Note: the PDK is modified. The flow below ran on IHP SG13G2 with a modified .lib file, in which the cells' delays, pin capacitances and power were randomly rescaled. The results are therefore not those of the original IHP SG13G2. The other PDK files (.lef, .gds, wire RC) are unchanged.

===== src/rtl/trdb_pkg.sv =====
// Shared types and constants for the trace-debug trigger.
package trdb_pkg;

    localparam int unsigned TRIG_CNT_W = 16;

    typedef enum logic [1:0] {
        IDLE   = 2'd0,
        ARMED  = 2'd1,
        ACTIVE = 2'd2,
        DONE   = 2'd3
    } trig_state_e;

endpackage


===== src/rtl/edge_detect.sv =====
// Rising-edge detector for a level input; the rise is reported in the same cycle.
module edge_detect (
    input  logic clk_i,
    input  logic rst_ni,
    input  logic sig_i,
    output logic rise_o
);

    logic sig_q;

    always_ff @(posedge clk_i or negedge rst_ni) begin
        if (!rst_ni) begin
            sig_q <= 1'b0;
        end else begin
            sig_q <= sig_i;
        end
    end

    assign rise_o = sig_i & ~sig_q;

endmodule


===== src/rtl/trdb_trigger.sv =====
// Address/count based trace trigger: arm, start on an address, stop on an
// address, an instruction budget or a disarm request.
module trdb_trigger
    import trdb_pkg::*;
#(
    parameter int unsigned XLEN = 32
) (
    input  logic                  clk_i,
    input  logic                  rst_ni,
    input  logic                  iretire_i,
    input  logic [XLEN-1:0]       iaddr_i,
    input  logic                  cfg_we_i,
    input  logic [XLEN-1:0]       cfg_start_addr_i,
    input  logic [XLEN-1:0]       cfg_stop_addr_i,
    input  logic [TRIG_CNT_W-1:0] cfg_count_i,
    input  logic                  arm_i,
    input  logic                  disarm_i,
    output logic                  trace_req_on_o,
    output logic                  trace_req_off_o,
    output logic                  busy_o,
    output logic [1:0]            state_o,
    output logic [TRIG_CNT_W-1:0] instr_cnt_o
);

    trig_state_e           state_q, state_d;
    logic [TRIG_CNT_W-1:0] cnt_q, cnt_d;
    logic [TRIG_CNT_W-1:0] cnt_lim_q;
    logic [XLEN-1:0]       start_q, stop_q;
    logic                  on_q, off_q, busy_q;

    logic arm_rise, disarm_rise;
    logic start_hit, stop_hit, cnt_hit;

    edge_detect u_arm_edge (
        .clk_i  (clk_i),
        .rst_ni (rst_ni),
        .sig_i  (arm_i),
        .rise_o (arm_rise)
    );

    edge_detect u_disarm_edge (
        .clk_i  (clk_i),
        .rst_ni (rst_ni),
        .sig_i  (disarm_i),
        .rise_o (disarm_rise)
    );

    assign start_hit = iretire_i & (iaddr_i == start_q);
    assign stop_hit  = iretire_i & (iaddr_i == stop_q);
    assign cnt_hit   = (cnt_lim_q != '0) & (cnt_q >= cnt_lim_q);

    always_ff @(posedge clk_i or negedge rst_ni) begin
        if (!rst_ni) begin
            start_q   <= '0;
            stop_q    <= '0;
            cnt_lim_q <= '0;
        end else if (cfg_we_i && (state_q == IDLE)) begin
            start_q   <= cfg_start_addr_i;
            stop_q    <= cfg_stop_addr_i;
            cnt_lim_q <= cfg_count_i;
        end
    end

    always_comb begin
        state_d = state_q;
        cnt_d   = cnt_q;
        unique case (state_q)
            IDLE: begin
                if (arm_rise && !disarm_rise) begin
                    state_d = ARMED;
                    cnt_d   = '0;
                end
            end
            ARMED: begin
                if (disarm_rise) begin
                    state_d = IDLE;
                end else if (start_hit) begin
                    state_d = ACTIVE;
                    cnt_d   = TRIG_CNT_W'(1);
                end
            end
            ACTIVE: begin
                // The stop instruction itself is traced and counted; exits on
                // budget or disarm do not count the coincident retirement.
                if (iretire_i && !cnt_hit && !disarm_rise && (cnt_q != '1)) begin
                    cnt_d = cnt_q + TRIG_CNT_W'(1);
                end
                if (stop_hit || cnt_hit || disarm_rise) begin
                    state_d = DONE;
                end
            end
            DONE: begin
                if (disarm_rise) begin
                    state_d = IDLE;
                end else if (arm_rise) begin
                    state_d = ARMED;
                    cnt_d   = '0;
                end
            end
            default: begin
                state_d = IDLE;
            end
        endcase
    end

    // Decodes are taken from the next state into dedicated flops so each
    // output switches cleanly on the clock edge, in lock-step with state_q.
    always_ff @(posedge clk_i or negedge rst_ni) begin
        if (!rst_ni) begin
            state_q <= IDLE;
            cnt_q   <= '0;
            on_q    <= 1'b0;
            off_q   <= 1'b0;
            busy_q  <= 1'b0;
        end else begin
            state_q <= state_d;
            cnt_q   <= cnt_d;
            on_q    <= (state_d == ACTIVE);
            off_q   <= (state_d == DONE);
            busy_q  <= (state_d != IDLE);
        end
    end

    assign trace_req_on_o  = on_q;
    assign trace_req_off_o = off_q;
    assign busy_o          = busy_q;
    assign state_o         = state_q;
    assign instr_cnt_o     = cnt_q;

endmodule

===== config.mk =====
export PLATFORM = ihp-sg13g2
export DESIGN_NAME = trdb_trigger
export DESIGN_NICKNAME = d
export VERILOG_FILES = /design/src/rtl/trdb_pkg.sv /design/src/rtl/edge_detect.sv /design/src/rtl/trdb_trigger.sv
export SDC_FILE = /design/constraint.sdc
export NUM_CORES = 1
export LEC_CHECK = 0
export BUFFER_PORTS_ARGS = -buffer_cell sg13g2_buf_2
export CAP_MARGIN = 20
export CORE_AREA = 20 20 162 165
export DETAILED_ROUTE_END_ITERATION = 10
export DIE_AREA = 0 0 182 185
export GPL_TIMING_DRIVEN = 0
export LIB_FILES = /design/modified/sg13g2_stdcell_typ_1p20V_25C.lib
export PLACE_DENSITY = 0.75
export SLEW_MARGIN = 20
export SYNTH_ARGS = -nofsm -noshare
export SYNTH_HDL_FRONTEND = slang
export SYNTH_SLANG_ARGS = --single-unit
export TNS_END_PERCENT = 50

===== constraint.sdc =====
create_clock -name clk_i -period 1.81 [get_ports clk_i]
set_input_delay 0.0905 -clock clk_i [delete_from_list [all_inputs] [get_ports clk_i]]
set_output_delay 0.0905 -clock clk_i [all_outputs]
set_load 0.01 [all_outputs]

===== ihp-sg13g2_excerpts/config.mk =====
# Some lines of ihp-sg13g2/config.mk
# The design's config.mk overrides what is set with ?=.
export DONT_USE_CELLS += \
sg13g2_lgcp_1 \
sg13g2_sighold \
sg13g2_slgcp_1 \
sg13g2_dfrbp_2
export CORE_MARGIN ?= 17.5
export PLACE_DENSITY ?= 0.65
export MIN_ROUTING_LAYER    ?= Metal2
export MAX_ROUTING_LAYER    ?= Metal5

===== ihp-sg13g2_excerpts/tech.lef =====
# Some lines of ihp-sg13g2/lef/sg13g2_tech.lef
LAYER Metal2
  TYPE ROUTING ;
  DIRECTION VERTICAL ;
  PITCH 0.48 ;
  WIDTH 0.20 ;
END Metal2
LAYER Metal3
  TYPE ROUTING ;
  DIRECTION HORIZONTAL ;
  PITCH 0.42 ;
  WIDTH 0.20 ;
END Metal3
LAYER Metal4
  TYPE ROUTING ;
  DIRECTION VERTICAL ;
  PITCH 0.48 ;
  WIDTH 0.20 ;
END Metal4
LAYER Metal5
  TYPE ROUTING ;
  DIRECTION HORIZONTAL ;
  PITCH 0.42 ;
  WIDTH 0.20 ;
END Metal5
# Some lines of ihp-sg13g2/lef/sg13g2_stdcell.lef
SITE CoreSite
  CLASS CORE ;
  SIZE 0.48 BY 3.78 ;
END CoreSite

===== ihp-sg13g2_excerpts/setRC.tcl =====
# Some lines of ihp-sg13g2/setRC.tcl
# kohm/um and pF/um, for estimates until the routed wires are extracted.
set_layer_rc -layer Metal2 -resistance 2.53519E-03 -capacitance 1.69121E-04
set_layer_rc -layer Metal3 -resistance 1.54329E-03 -capacitance 1.82832E-04
set_layer_rc -layer Metal4 -resistance 6.31424E-04 -capacitance 1.66454E-04
set_layer_rc -layer Metal5 -resistance 6.84051E-04 -capacitance 8.57431E-05
set_wire_rc -signal -resistance 2.07259E-03 -capacitance 1.73072E-04
set_wire_rc -clock -resistance 2.48603E-03 -capacitance 1.44812E-04

===== ihp-sg13g2_excerpts/modified/cells.lib =====
/* modified .lib (not the original values) */
/* Excerpt of the modified library that the flow read. It holds, for a selection of cell families,
   the type with the most instances after synthesis. It also covers part of the worst setup path
   after layout. Some of that path's arcs have their delay table, with only the index points near
   the path's slews and loads. Where several tables fit an arc's edges, the slowest sets its delay;
   tables that set no delay on this path are left out. Further tables are examples, with their first
   few index points only. Everything else is left out. */
/* /design/modified/sg13g2_stdcell_typ_1p20V_25C.lib (modified) */
library (sg13g2_stdcell_typ_1p20V_25C) {
  delay_model : table_lookup;
  capacitive_load_unit (1,pf);
  leakage_power_unit : "1pW";
  time_unit : "1ns";
  voltage_unit : "1V";
  nom_voltage : 1.2;
  power_lut_template (POWER_7x7ds1) {
    variable_1 : input_transition_time;
    variable_2 : total_output_net_capacitance;
  }
  lu_table_template (TIMING_DELAY_7x7ds1) {
    variable_1 : input_net_transition;
    variable_2 : total_output_net_capacitance;
  }
  power_lut_template (passive_POWER_7x1ds1) {
    variable_1 : input_transition_time;
  }
  cell (sg13g2_a21oi_1) {
    area : 9.072;
    cell_leakage_power : 135.083;
    pin (Y) {
      direction : "output";
      function : "!((A1*A2)+B1)";
    }
    pin (A1) {
      direction : "input";
      capacitance : 0.002381;
    }
    pin (A2) {
      direction : "input";
      capacitance : 0.0024091;
    }
    pin (B1) {
      direction : "input";
      capacitance : 0.00227385;
    }
  }
  cell (sg13g2_a221oi_1) {
    area : 14.5152;
    pin (Y) {
      direction : "output";
      function : "!((A1*A2)+(B1*B2)+C1)";
      timing () {
        related_pin : "B2";
        timing_sense : negative_unate;
        timing_type : combinational;
        when : "(A1 * !A2 * B1 * !C1)";
        cell_rise (TIMING_DELAY_7x7ds1) {
          index_1 ("0.0186, 0.0966, 0.174");
          index_2 ("0.001, 0.0234, 0.039");
          values ( \
            "0.112703, 0.322245, 0.466361", \
            "0.14308, 0.354469, 0.498935", \
            "0.165363, 0.382558, 0.527199" \
          );
        }
      }
    }
    pin (A1) {
      direction : "input";
      capacitance : 0.00234357;
    }
    pin (A2) {
      direction : "input";
      capacitance : 0.00237195;
    }
    pin (B1) {
      direction : "input";
      capacitance : 0.00231038;
    }
    pin (B2) {
      direction : "input";
      capacitance : 0.00238627;
    }
    pin (C1) {
      direction : "input";
      capacitance : 0.00225616;
    }
  }
  cell (sg13g2_and3_1) {
    area : 12.7008;
    cell_leakage_power : 161.328;
    pin (X) {
      direction : "output";
      function : "(A*B*C)";
      timing () {
        related_pin : "A";
        timing_sense : positive_unate;
        timing_type : combinational;
        cell_rise (TIMING_DELAY_7x7ds1) {
          index_1 ("0.0186, 0.0966");
          index_2 ("0.001, 0.0234");
          values ( \
            "0.0836074, 0.153922", \
            "0.113181, 0.183971" \
          );
        }
      }
    }
    pin (A) {
      direction : "input";
      capacitance : 0.0019525;
    }
    pin (B) {
      direction : "input";
      capacitance : 0.0019361;
    }
    pin (C) {
      direction : "input";
      capacitance : 0.00194231;
    }
  }
  cell (sg13g2_buf_1) {
    area : 7.2576;
    cell_leakage_power : 88.2536;
    pin (X) {
      direction : "output";
      function : "A";
      timing () {
        related_pin : "A";
        timing_sense : positive_unate;
        timing_type : combinational;
        cell_rise (TIMING_DELAY_7x7ds1) {
          index_1 ("0.0186, 0.0966");
          index_2 ("0.001, 0.0234, 0.039");
          values ( \
            "0.0477129, 0.110702, 0.152535", \
            "0.0796553, 0.143259, 0.18516" \
          );
        }
      }
    }
    pin (A) {
      direction : "input";
      capacitance : 0.00156174;
    }
  }
  cell (sg13g2_dfrbpq_1) {
    area : 48.9888;
    cell_leakage_power : 347.151;
    pin (Q) {
      direction : "output";
      function : "IQ";
      timing () {
        related_pin : "CLK";
        timing_sense : non_unate;
        timing_type : rising_edge;
        cell_rise (TIMING_DELAY_7x7ds1) {
          index_1 ("0.0186, 0.0966");
          index_2 ("0.001, 0.0234");
          values ( \
            "0.135991, 0.192754", \
            "0.168678, 0.225941" \
          );
        }
      }
    }
    pin (CLK) {
      direction : "input";
      capacitance : 0.00246502;
      internal_power () {
        rise_power (passive_POWER_7x1ds1) {
          index_1 ("0.0186, 0.0966, 0.174");
          values ( \
            "0.0082851, 0.00799537, 0.00801517" \
          );
        }
      }
    }
    pin (D) {
      direction : "input";
      capacitance : 0.00126346;
    }
    pin (RESET_B) {
      direction : "input";
      capacitance : 0.00452713;
    }
    ff (IQ,IQN) {
      clear : "RESET_B'";
      clocked_on : "CLK";
      next_state : "D";
    }
  }
  cell (sg13g2_inv_1) {
    area : 5.4432;
    cell_leakage_power : 89.4645;
    pin (Y) {
      direction : "output";
      function : "!(A)";
      timing () {
        related_pin : "A";
        timing_sense : negative_unate;
        timing_type : combinational;
        cell_rise (TIMING_DELAY_7x7ds1) {
          index_1 ("0.0186, 0.0966");
          index_2 ("0.001, 0.0234");
          values ( \
            "0.0178913, 0.0738603", \
            "0.0346551, 0.11082" \
          );
        }
      }
    }
    pin (A) {
      direction : "input";
      capacitance : 0.0026954;
    }
  }
  cell (sg13g2_mux2_1) {
    area : 18.144;
    cell_leakage_power : 327.631;
    pin (X) {
      direction : "output";
      function : "(!S*A0)+(S*A1)";
      timing () {
        related_pin : "A1";
        timing_sense : positive_unate;
        timing_type : combinational;
        cell_fall (TIMING_DELAY_7x7ds1) {
          index_1 ("0.0186, 0.0966, 0.174");
          index_2 ("0.001, 0.0234");
          values ( \
            "0.15228, 0.269676", \
            "0.20202, 0.320966", \
            "0.239737, 0.36202" \
          );
        }
      }
      internal_power () {
        related_pin : "S";
        rise_power (POWER_7x7ds1) {
          index_1 ("0.0186, 0.0966, 0.174");
          index_2 ("0.001, 0.0234, 0.039");
          values ( \
            "0.00907677, 0.00945737, 0.00948487", \
            "0.00898543, 0.00934673, 0.00940513", \
            "0.00895423, 0.00924473, 0.00930633" \
          );
        }
      }
    }
    pin (A0) {
      direction : "input";
      capacitance : 0.00269713;
    }
    pin (A1) {
      direction : "input";
      capacitance : 0.00279807;
    }
    pin (S) {
      direction : "input";
      capacitance : 0.0048988;
    }
  }
  cell (sg13g2_nand2_1) {
    area : 7.2576;
    cell_leakage_power : 84.4954;
    pin (Y) {
      direction : "output";
      function : "!(A*B)";
      timing () {
        related_pin : "A";
        timing_sense : negative_unate;
        timing_type : combinational;
        cell_rise (TIMING_DELAY_7x7ds1) {
          index_1 ("0.0186, 0.0966");
          index_2 ("0.001, 0.0234, 0.039");
          values ( \
            "0.0231724, 0.0885975, 0.132698", \
            "0.0445797, 0.132103, 0.177777" \
          );
        }
      }
    }
    pin (A) {
      direction : "input";
      capacitance : 0.00253962;
    }
    pin (B) {
      direction : "input";
      capacitance : 0.00262075;
    }
  }
  cell (sg13g2_nor2b_1) {
    area : 9.072;
    cell_leakage_power : 123.745;
    pin (Y) {
      direction : "output";
      function : "!(A+!B_N)";
      timing () {
        related_pin : "B_N";
        timing_sense : positive_unate;
        timing_type : combinational;
        cell_rise (TIMING_DELAY_7x7ds1) {
          index_1 ("0.0966, 0.174, 0.3294");
          index_2 ("0.001, 0.0234");
          values ( \
            "0.127569, 0.286752", \
            "0.153657, 0.313058", \
            "0.190769, 0.351134" \
          );
        }
      }
    }
    pin (A) {
      direction : "input";
      capacitance : 0.00239725;
    }
    pin (B_N) {
      direction : "input";
      capacitance : 0.00185806;
    }
  }
  cell (sg13g2_o21ai_1) {
    area : 9.072;
    cell_leakage_power : 107.644;
    pin (Y) {
      direction : "output";
      function : "!((A1+A2)*B1)";
      timing () {
        related_pin : "A1";
        timing_sense : negative_unate;
        timing_type : combinational;
        cell_fall (TIMING_DELAY_7x7ds1) {
          index_1 ("0.0186, 0.0966");
          index_2 ("0.001, 0.0234");
          values ( \
            "0.0528307, 0.161178", \
            "0.0834619, 0.201273" \
          );
        }
      }
    }
    pin (A1) {
      direction : "input";
      capacitance : 0.00337155;
    }
    pin (A2) {
      direction : "input";
      capacitance : 0.0033406;
    }
    pin (B1) {
      direction : "input";
      capacitance : 0.00320963;
    }
  }
  cell (sg13g2_or2_1) {
    area : 9.072;
    cell_leakage_power : 98.8097;
    pin (X) {
      direction : "output";
      function : "(A+B)";
      timing () {
        related_pin : "A";
        timing_sense : positive_unate;
        timing_type : combinational;
        cell_fall (TIMING_DELAY_7x7ds1) {
          index_1 ("0.0186, 0.0966");
          index_2 ("0.001, 0.0234");
          values ( \
            "0.0834555, 0.141638", \
            "0.109879, 0.168802" \
          );
        }
      }
    }
    pin (A) {
      direction : "input";
      capacitance : 0.00241938;
    }
    pin (B) {
      direction : "input";
      capacitance : 0.00225118;
    }
  }
  cell (sg13g2_xnor2_1) {
    area : 14.5152;
    cell_leakage_power : 225.93;
    pin (Y) {
      direction : "output";
      function : "!(A^B)";
      timing () {
        related_pin : "A";
        timing_sense : non_unate;
        timing_type : combinational;
        cell_rise (TIMING_DELAY_7x7ds1) {
          index_1 ("0.0186, 0.0966, 0.174");
          index_2 ("0.001, 0.0234, 0.039");
          values ( \
            "0.0489565, 0.167773, 0.248712", \
            "0.073744, 0.196725, 0.277991", \
            "0.0891425, 0.22173, 0.303699" \
          );
        }
      }
      internal_power () {
        related_pin : "B";
        rise_power (POWER_7x7ds1) {
          index_1 ("0.0186, 0.0966");
          index_2 ("0.001, 0.0234, 0.039");
          values ( \
            "0.00445461, 0.0044361, 0.00433503", \
            "0.00426578, 0.00435407, 0.00433261" \
          );
        }
      }
    }
    pin (A) {
      direction : "input";
      capacitance : 0.00556557;
    }
    pin (B) {
      direction : "input";
      capacitance : 0.00503743;
    }
  }
}

The following results are with the modified .lib, not the original.
### After elaboration in Yosys (flattened, before gate mapping)

Cells that the tools add are included.
W data, S select, Z words.

| cells by class | value |
|---|---|
| add/subtract/negate cells | 1 |
| multiply operators | 0 |
| div/mod/pow operators | 0 |
| magnitude comparators | 1 |
| equal/unequal tests | 14 |
| shift operators | 0 |
| mux-type cells | 14 |
| bitwise gates (word level) | 7 |
| reductions and logical operators | 13 |

Operator list:

| cell | number |
|---|---|
| $mux W16 | 6 |
| $eq A32 B32 Y1 | 2 |
| $pmux W16 S4 | 1 |
| $add A16 B1 Y16 const B | 1 |
| $ge A16 B16 Y1 | 1 |
| $ne A16 B16 Y1 const B | 1 |
| $reduce_bool A16 Y1 | 1 |
| $mux W2 | 6 |
| $ne A2 B2 Y1 const B | 5 |
| $eq A2 B2 Y1 const B | 4 |
| $pmux W2 S4 | 1 |
| $reduce_and A6 Y1 | 1 |
| $and A1 B1 Y1 | 5 |
| $logic_and A1 B1 Y1 | 5 |
| $eq A2 B1 Y1 const B | 1 |
| $logic_not A1 Y1 | 2 |
| $logic_not A2 Y1 | 1 |
| $logic_or A1 B1 Y1 | 2 |
| $ne A2 B1 Y1 const B | 1 |
| $not A1 Y1 | 2 |
| $reduce_bool A2 Y1 | 1 |

| storage, ports and cells | value |
|---|---|
| bits in registers | 103 |
| bits in latches | 0 |
| memory bits (writable) | 0 |
| ROM bits | 0 |
| bits of input ports | 118 |
| output and inout bits | 21 |
| logic and storage cells | 60 |
| memories | 0 |

### Longest topological paths before layout

| logic depth | value |
|---|---|
| depth after elaboration | 8 |
| gate-level depth with buffers | 11 |
| depth with buffers taken out | 8 |

### By module

A second synthesis with hierarchy kept.

| unflattened totals | value |
|---|---|
| cell total of the unflattened synthesis | 519 |
| area, all modules | 10055.0 um^2 |

Modules (own cells, without submodules):

| module | times used | cells an instance | area each (um^2) | sequential area each (um^2) |
|---|---|---|---|---|
| trdb_trigger | 1 | 515 | 9931.6 | 4947.9 |
| edge_detect | 2 | 2 | 61.7 | 49.0 |

### Worst setup path before layout

OpenSTA, ideal clock, no wires.

| timing path | value |
|---|---|
| path kind | register to register |
| start | register cnt_q[10], in the netlist instr_cnt_o[10] |
| end | register cnt_q[0], in the netlist instr_cnt_o[0] |
| setup time | 0.111 ns |
| arrival | 1.348 ns |
| required time | 1.699 ns |
| setup slack | 0.351 ns |
| cell stages (with the launch flop) | 10 |
| path buffers | 1 |
| period minus slack after synthesis | 1.459 ns |
| path through | dfrbpq_1 > buf_8 > nand2b_2 > mux2_1 > a221oi_1 > a21oi_1 > nor4_2 > a21oi_2 > nor2_1 > mux2_1 |

| on the way | value |
|---|---|
| word-level cells in the longest chain between the ends | 8 |
| elaborated cells between the ends (all ways) | 9 |
| classes of those cells | order compare: 1; eq/ne: 2; bitwise: 1; reduce/logical: 5 |

Ends and longest elaborated chain:

| item | RTL line | RTL |
|---|---|---|
| from (decl) | trdb_trigger.sv:26 | `logic [TRIG_CNT_W-1:0] cnt_q, cnt_d;` |
| from (signal assigned) | trdb_trigger.sv:117 | `cnt_q <= cnt_d;` |
| $ge A16 B16 Y1 | trdb_trigger.sv:50 | `assign cnt_hit = (cnt_lim_q != '0) & (cnt_q >= cnt_lim_q);` |
| $and A1 B1 Y1 | trdb_trigger.sv:50 |  |
| $logic_not A1 Y1 | trdb_trigger.sv:85 | `if (iretire_i && !cnt_hit && !disarm_rise && (cnt_q != '1)) begin` |
| $logic_and A1 B1 Y1 (2 in a row) | trdb_trigger.sv:85 |  |
| $logic_and A1 B1 Y1 * | trdb_trigger.sv:85 |  |
| $ne A2 B2 Y1 (no line) * | -- |  |
| $reduce_and A6 Y1 (no line) * | -- |  |

Mark *: on every way between the ends. The rest lies on a longest branch, timed or not.
A chain may end at the register's enable or synchronous reset.

### Worst setup path in the final report

| timing path | value |
|---|---|
| start | register cnt_lim_q[13] |
| end | register cnt_q[9], in the netlist instr_cnt_o[9] |

| on the way | value |
|---|---|
| word-level cells in the longest chain between the ends | 8 |
| elaborated cells between the ends (all ways) | 9 |
| classes of those cells | order compare: 1; eq/ne: 1; bitwise: 1; reduce/logical: 6 |

Ends and longest elaborated chain:

| item | RTL line | RTL |
|---|---|---|
| from (decl) | trdb_trigger.sv:27 | `logic [TRIG_CNT_W-1:0] cnt_lim_q;` |
| from (signal assigned) | trdb_trigger.sv:60 | `cnt_lim_q <= cfg_count_i;` |
| $ge A16 B16 Y1 / $reduce_bool A16 Y1 (equally long branches) | trdb_trigger.sv:50 |  |
| $and A1 B1 Y1 * | trdb_trigger.sv:50 |  |
| $logic_not A1 Y1 * | trdb_trigger.sv:85 |  |
| $logic_and A1 B1 Y1 * (3 in a row) | trdb_trigger.sv:85 |  |
| $ne A2 B2 Y1 (no line) * | -- |  |
| $reduce_and A6 Y1 (no line) * | -- |  |

Marked as above.

### Cells and area after synthesis, for the excerpt's cell types

Cells by type:

| library cell | number | area of all instances (um^2) |
|---|---|---|
| dfrbpq_1 | 103 | 5045.8 |
| mux2_1 | 91 | 1651.1 |
| xnor2_1 | 45 | 653.2 |
| o21ai_1 | 28 | 254.0 |
| buf_1 | 23 | 166.9 |
| nand2_1 | 23 | 166.9 |
| nor2b_1 | 15 | 136.1 |
| inv_1 | 14 | 76.2 |
| a21oi_1 | 6 | 54.4 |
| or2_1 | 5 | 45.4 |
| and3_1 | 4 | 50.8 |
| a221oi_1 | 3 | 43.5 |
| other types (20) | 125 | 1460.4 |
| all cells | 485 | 9804.9 |

### Worst setup path after layout, arc by arc

With extracted wires. A load is pins plus wire; the timer also models wire resistance, so a delay can differ from the table's value at that load.

| start of the path | value |
|---|---|
| path kind | register to register |
| launch clock arrival | 0.2405 ns |

Arc by arc:

| library cell | timing arc | transitions | input wire delay (ns) | slew at the input (ns) | load capacitance (pF) | arc delay (ns) | output arrival (ns) |
|---|---|---|---|---|---|---|---|
| dfrbpq_1 | CLK -> Q | rise -> rise | 0.0000 | 0.0251 | 0.0031 | 0.1441 | 0.3847 |
| buf_1 | A -> X | rise -> rise | 0.0000 | 0.0216 | 0.0260 | 0.1185 | 0.5032 |
| nor2b_1 | B_N -> Y | rise -> rise | 0.0005 | 0.1072 | 0.0042 | 0.1542 | 0.6579 |
| o21ai_1 | A1 -> Y | rise -> fall | 0.0000 | 0.0828 | 0.0083 | 0.1158 | 0.7738 |
| a221oi_1 | B2 -> Y | fall -> rise | 0.0001 | 0.0802 | 0.0048 | 0.1724 | 0.9463 |
| nor2_1 | A -> Y | rise -> fall | 0.0001 | 0.1355 | 0.0118 | 0.1193 | 1.0656 |
| or2_1 | A -> X | fall -> fall | 0.0001 | 0.0812 | 0.0040 | 0.1126 | 1.1783 |
| buf_4 | A -> X | fall -> fall | 0.0000 | 0.0277 | 0.0426 | 0.0915 | 1.2699 |
| a21oi_2 | B1 -> Y | fall -> rise | 0.0002 | 0.0442 | 0.0130 | 0.0898 | 1.3598 |
| buf_8 | A -> X | rise -> rise | 0.0001 | 0.0839 | 0.0212 | 0.0916 | 1.4516 |
| buf_4 | A -> X | rise -> rise | 0.0002 | 0.0256 | 0.0443 | 0.1052 | 1.5570 |
| o21ai_1 | A1 -> Y | rise -> fall | 0.0008 | 0.0566 | 0.0085 | 0.1057 | 1.6634 |
| mux2_1 | A1 -> X | fall -> fall | 0.0001 | 0.0884 | 0.0052 | 0.2192 | 1.8827 |

| end of the path | value |
|---|---|
| arrival | 1.8828 ns |
| required time | 1.9393 ns |
| setup slack | 0.0565 ns |

The following results are with the modified .lib, not the original.
==> reports/metrics.csv <==
stage;metric;value;unit
drt;drt_wl_total;23.28;mm
setup_path;cp_data_required_time;1.94;ns
placed_design;place_inst;653;
pwr;power_density;454.3;nW/µm²
placed_design;pre_cts_ws;-0.2056;ns
placed_design;io_buffer_count;138;
status;failed_checks;max-fanout violations;
sta;fin_crit;1.753;ns
floorplanning;tap_cells;0;
setup_path;r2r.worst_path.cells;12;
yosys;synth_top_cells_by_count;dfrbpq_1, mux2_1, xnor2_1, o21ai_1;
setup_path;r2r_start;cnt_lim_q[13]$_DFFE_PN0P_;
setup_path;reg2reg_slack;0.06;ns
clock_network;clockRootBuffer;buf_8;
setup_path;r2r-end;instr_cnt_o[9]$_DFFE_PN0P_;
floorplanning;die_area;33670;µm²
final_layout;drive_above_1_share;28.26;%
drt;drtIter0Drc;265;
drt;num_vias;4253;
global_routing;antenna_found_initial;0;
setup_path;critPathCaptureType;flop;
setup_path;cp.arrival;1.88;ns
yosys;yosysMostFrequentCell;dfrbpq_1;
final_layout;seqCellArea;5048;µm²
global_routing;grt_pass1_wl;34.16;mm
global_routing;gr-total-overflow;0;
global_routing;grt_pass1_vias;4499;
floorplanning;ios;139;
setup_path;crit_fanout;8;
drt;dr.pass1.iters;5;
yosys;ys_types;32;
setup_path;start_kind;flop;
status;status;complete, but fails checks;
setup_path;critPathKind;reg -> reg;
job;drv_cap;0;
yosys;syn_nets;603;
yosys;synth_mux_area_share;16.84;%
final_layout;layout.cells.non_filler;690;
floorplanning;rows;37;
drt;vias_per_cell;6.164;
global_routing;track_usage;9.346;%
clock_network;cts_tree;built;
yosys;yosysTopAreaCellShare;51.46;%
floorplanning;core-area;19800;µm²
yosys;syn_avg_cell_area;20.22;µm²
clock_network;cts_made_buffers;17;
yosys;synth_compound_area_share;4.976;%
clock_network;htreeDepth;4;
sta;fmax;570.3;MHz
floorplanning;start_util;49.51;%
min_path;min-delay-path-class;in -> reg;
final_layout;fillers;955;
clock_network;clock-sinks;103;
pwr;power;5.601;mW
floorplanning;die_y;185;µm
global_routing;grt_max_degree;17;
clock_network;clkLatencyLatePin;0.24;ns
setup_path;endpoint;instr_cnt_o[9]$_DFFE_PN0P_;
final_layout;num_antenna_cells;0;
yosys;synth-simple-area-share;12.12;%
yosys;synth-seq-cells;103;
final_layout;fin_area;12330;µm²
drt;wl_per_cell;33.74;µm
sta;report.final.slew_viol_count;0;
yosys;yosys.area.top_type;dfrbpq_1;
placed_design;dpl.hpwl;18.70;mm
yosys;ys.flop_type;dfrbpq_1;
sta;fin_skew;0.004235;ns
yosys;ys_seq_area_share;51.46;%
yosys;yosys_warnings;1;
yosys;synth_area_leaders;dfrbpq_1, mux2_1, xnor2_1, xor2_1, o21ai_1;
placed_design;gpl.final_weighted_congestion;0.5689;
clock_network;clk_pin_slew_worst_paths;0.03;ns
final_layout;nets;801;
yosys;synth_area;9805;µm²
yosys;syn_inst;485;
drt;drc;0;
yosys;synth_comb_area_leader;multiplexers;
pwr;total_leakage_power;466.4;nW
sta;fin_crit_sh;96.88;%
yosys;synth_xor_area_share;10.07;%
sta;worst_slew_pin_slew;0.3247;ns
sta;relSlewSlack;87.05;%
setup_path;cp-startpoint;cnt_lim_q[13]$_DFFE_PN0P_;
sta;setup_ws;0.05654;ns
sta;holdWs;0.07763;ns
clock_network;clk_path_buf_depth;2;
sta;finalHoldViolations;0;
drt;antenna_left;0;
sta;finalSetupViolations;0;
placed_design;place_area;11270;µm²
final_layout;multi_input_comb_area;4376;µm²
pwr;vdd_drop_max;11.78;mV
floorplanning;die_w;182;µm
sta;drv_fanout;1;
final_layout;synthToLayoutAreaGrowth;25.72;%
[worst max-delay path, cell delays in order (launching register included)]
cell and delay [ns]:
dfrbpq_1 0.14, buf_1 0.12, nor2b_1 0.15, o21ai_1 0.12, a221oi_1 0.17, nor2_1 0.12
or2_1 0.11, buf_4 0.09, a21oi_2 0.09, buf_8 0.09, buf_4 0.11, o21ai_1 0.11
mux2_1 0.22
[through the flow]
stage / TNS [ns] / util (%)
final: 0 / 62.24
after global routing: -0.03717 / 62.24
after CTS: 0 / 62.04
after detailed placement: -1.716 / 56.93
after global placement: 0 / 55.83
after floorplan: 0 / -
[logic make-up (layout without fill, tap and decap cells)]
| family | count (synthesis) | count (layout) |
|---|---|---|
| and+or+nand+nor | 124 | 124 |
| DFF | 103 | 103 |
| muxes | 91 | 91 |
| xor gates and xnor gates | 68 | 68 |
| buffers and inverters | 51 | 256 |
| AOI/OAI and AO/OA | 48 | 48 |
[registers in the layout (all words and copies together), names as in the netlist]
signal / cells
instr_cnt_o: 16
busy_o: 1
u_disarm_edge.sig_q: 1
trace_req_off_o: 1
stop_q: 32
u_arm_edge.sig_q: 1
state_o: 2
cnt_lim_q: 16
start_q: 32
trace_req_on_o: 1
[placed cells by master (no fill, tap or decap), drive strengths merged, types with 15 or more instances in the layout]
cell	count
buf	240
dfrbpq	103
mux2	91
nand2	23
nand4	17
nor2b	15
nor4	15
o21ai	28
xnor2	45
xor2	23
[worst min path at each step]
stage                                    start                    endpoint  slack, ns  cells after the start
after floorplan                          arm_i  u_arm_edge.sig_q$_DFF_PN0_       0.12                      0
after global placement                   arm_i  u_arm_edge.sig_q$_DFF_PN0_       0.18                      1
after detailed placement                 arm_i  u_arm_edge.sig_q$_DFF_PN0_       0.18                      1
after CTS                  cfg_start_addr_i[3]      start_q[3]$_DFFE_PN0P_       0.06                      2
after global routing      cfg_start_addr_i[11]     start_q[11]$_DFFE_PN0P_       0.06                      2
final                          cfg_count_i[11]   cnt_lim_q[11]$_DFFE_PN0P_       0.08                      2
[final cells by class]
cell class,instances,share of cell area [%]
plain buffers,35,2.870
repair buffers,181,12.92
flip-flops and latches,103,40.95
inverters,14,0.6182
multi-input cells,331,35.50
clock buffers,26,7.139
[layer usage]
metal	up-vias	routed length, µm	share of wire [%]	GRT usage, %
Metal5	-	33	0.14	0
Metal4	4	793	3.4	0
Metal3	140	9966	43	14.20
Metal2	1932	12490	54	24.50
Metal1	2177	-	-	-
[report_power, final]
part	total (mW)	switching (mW)	internal, mW
Combinational	0.761	0.340	0.421
Clock	2.05	0.593	1.46
Sequential	2.79	0.159	2.63
[timing repair]
action / in CTS / in global routing
hold buffers: 2 / 0
gates resized for setup: 6 / 6
hold endpoints to repair: 2 / 0
setup buffers: 6 / 5
pin swaps: 5 / 7
setup endpoints to repair: 16 / 18
Note: power is estimated with default switching activity, not from simulation.
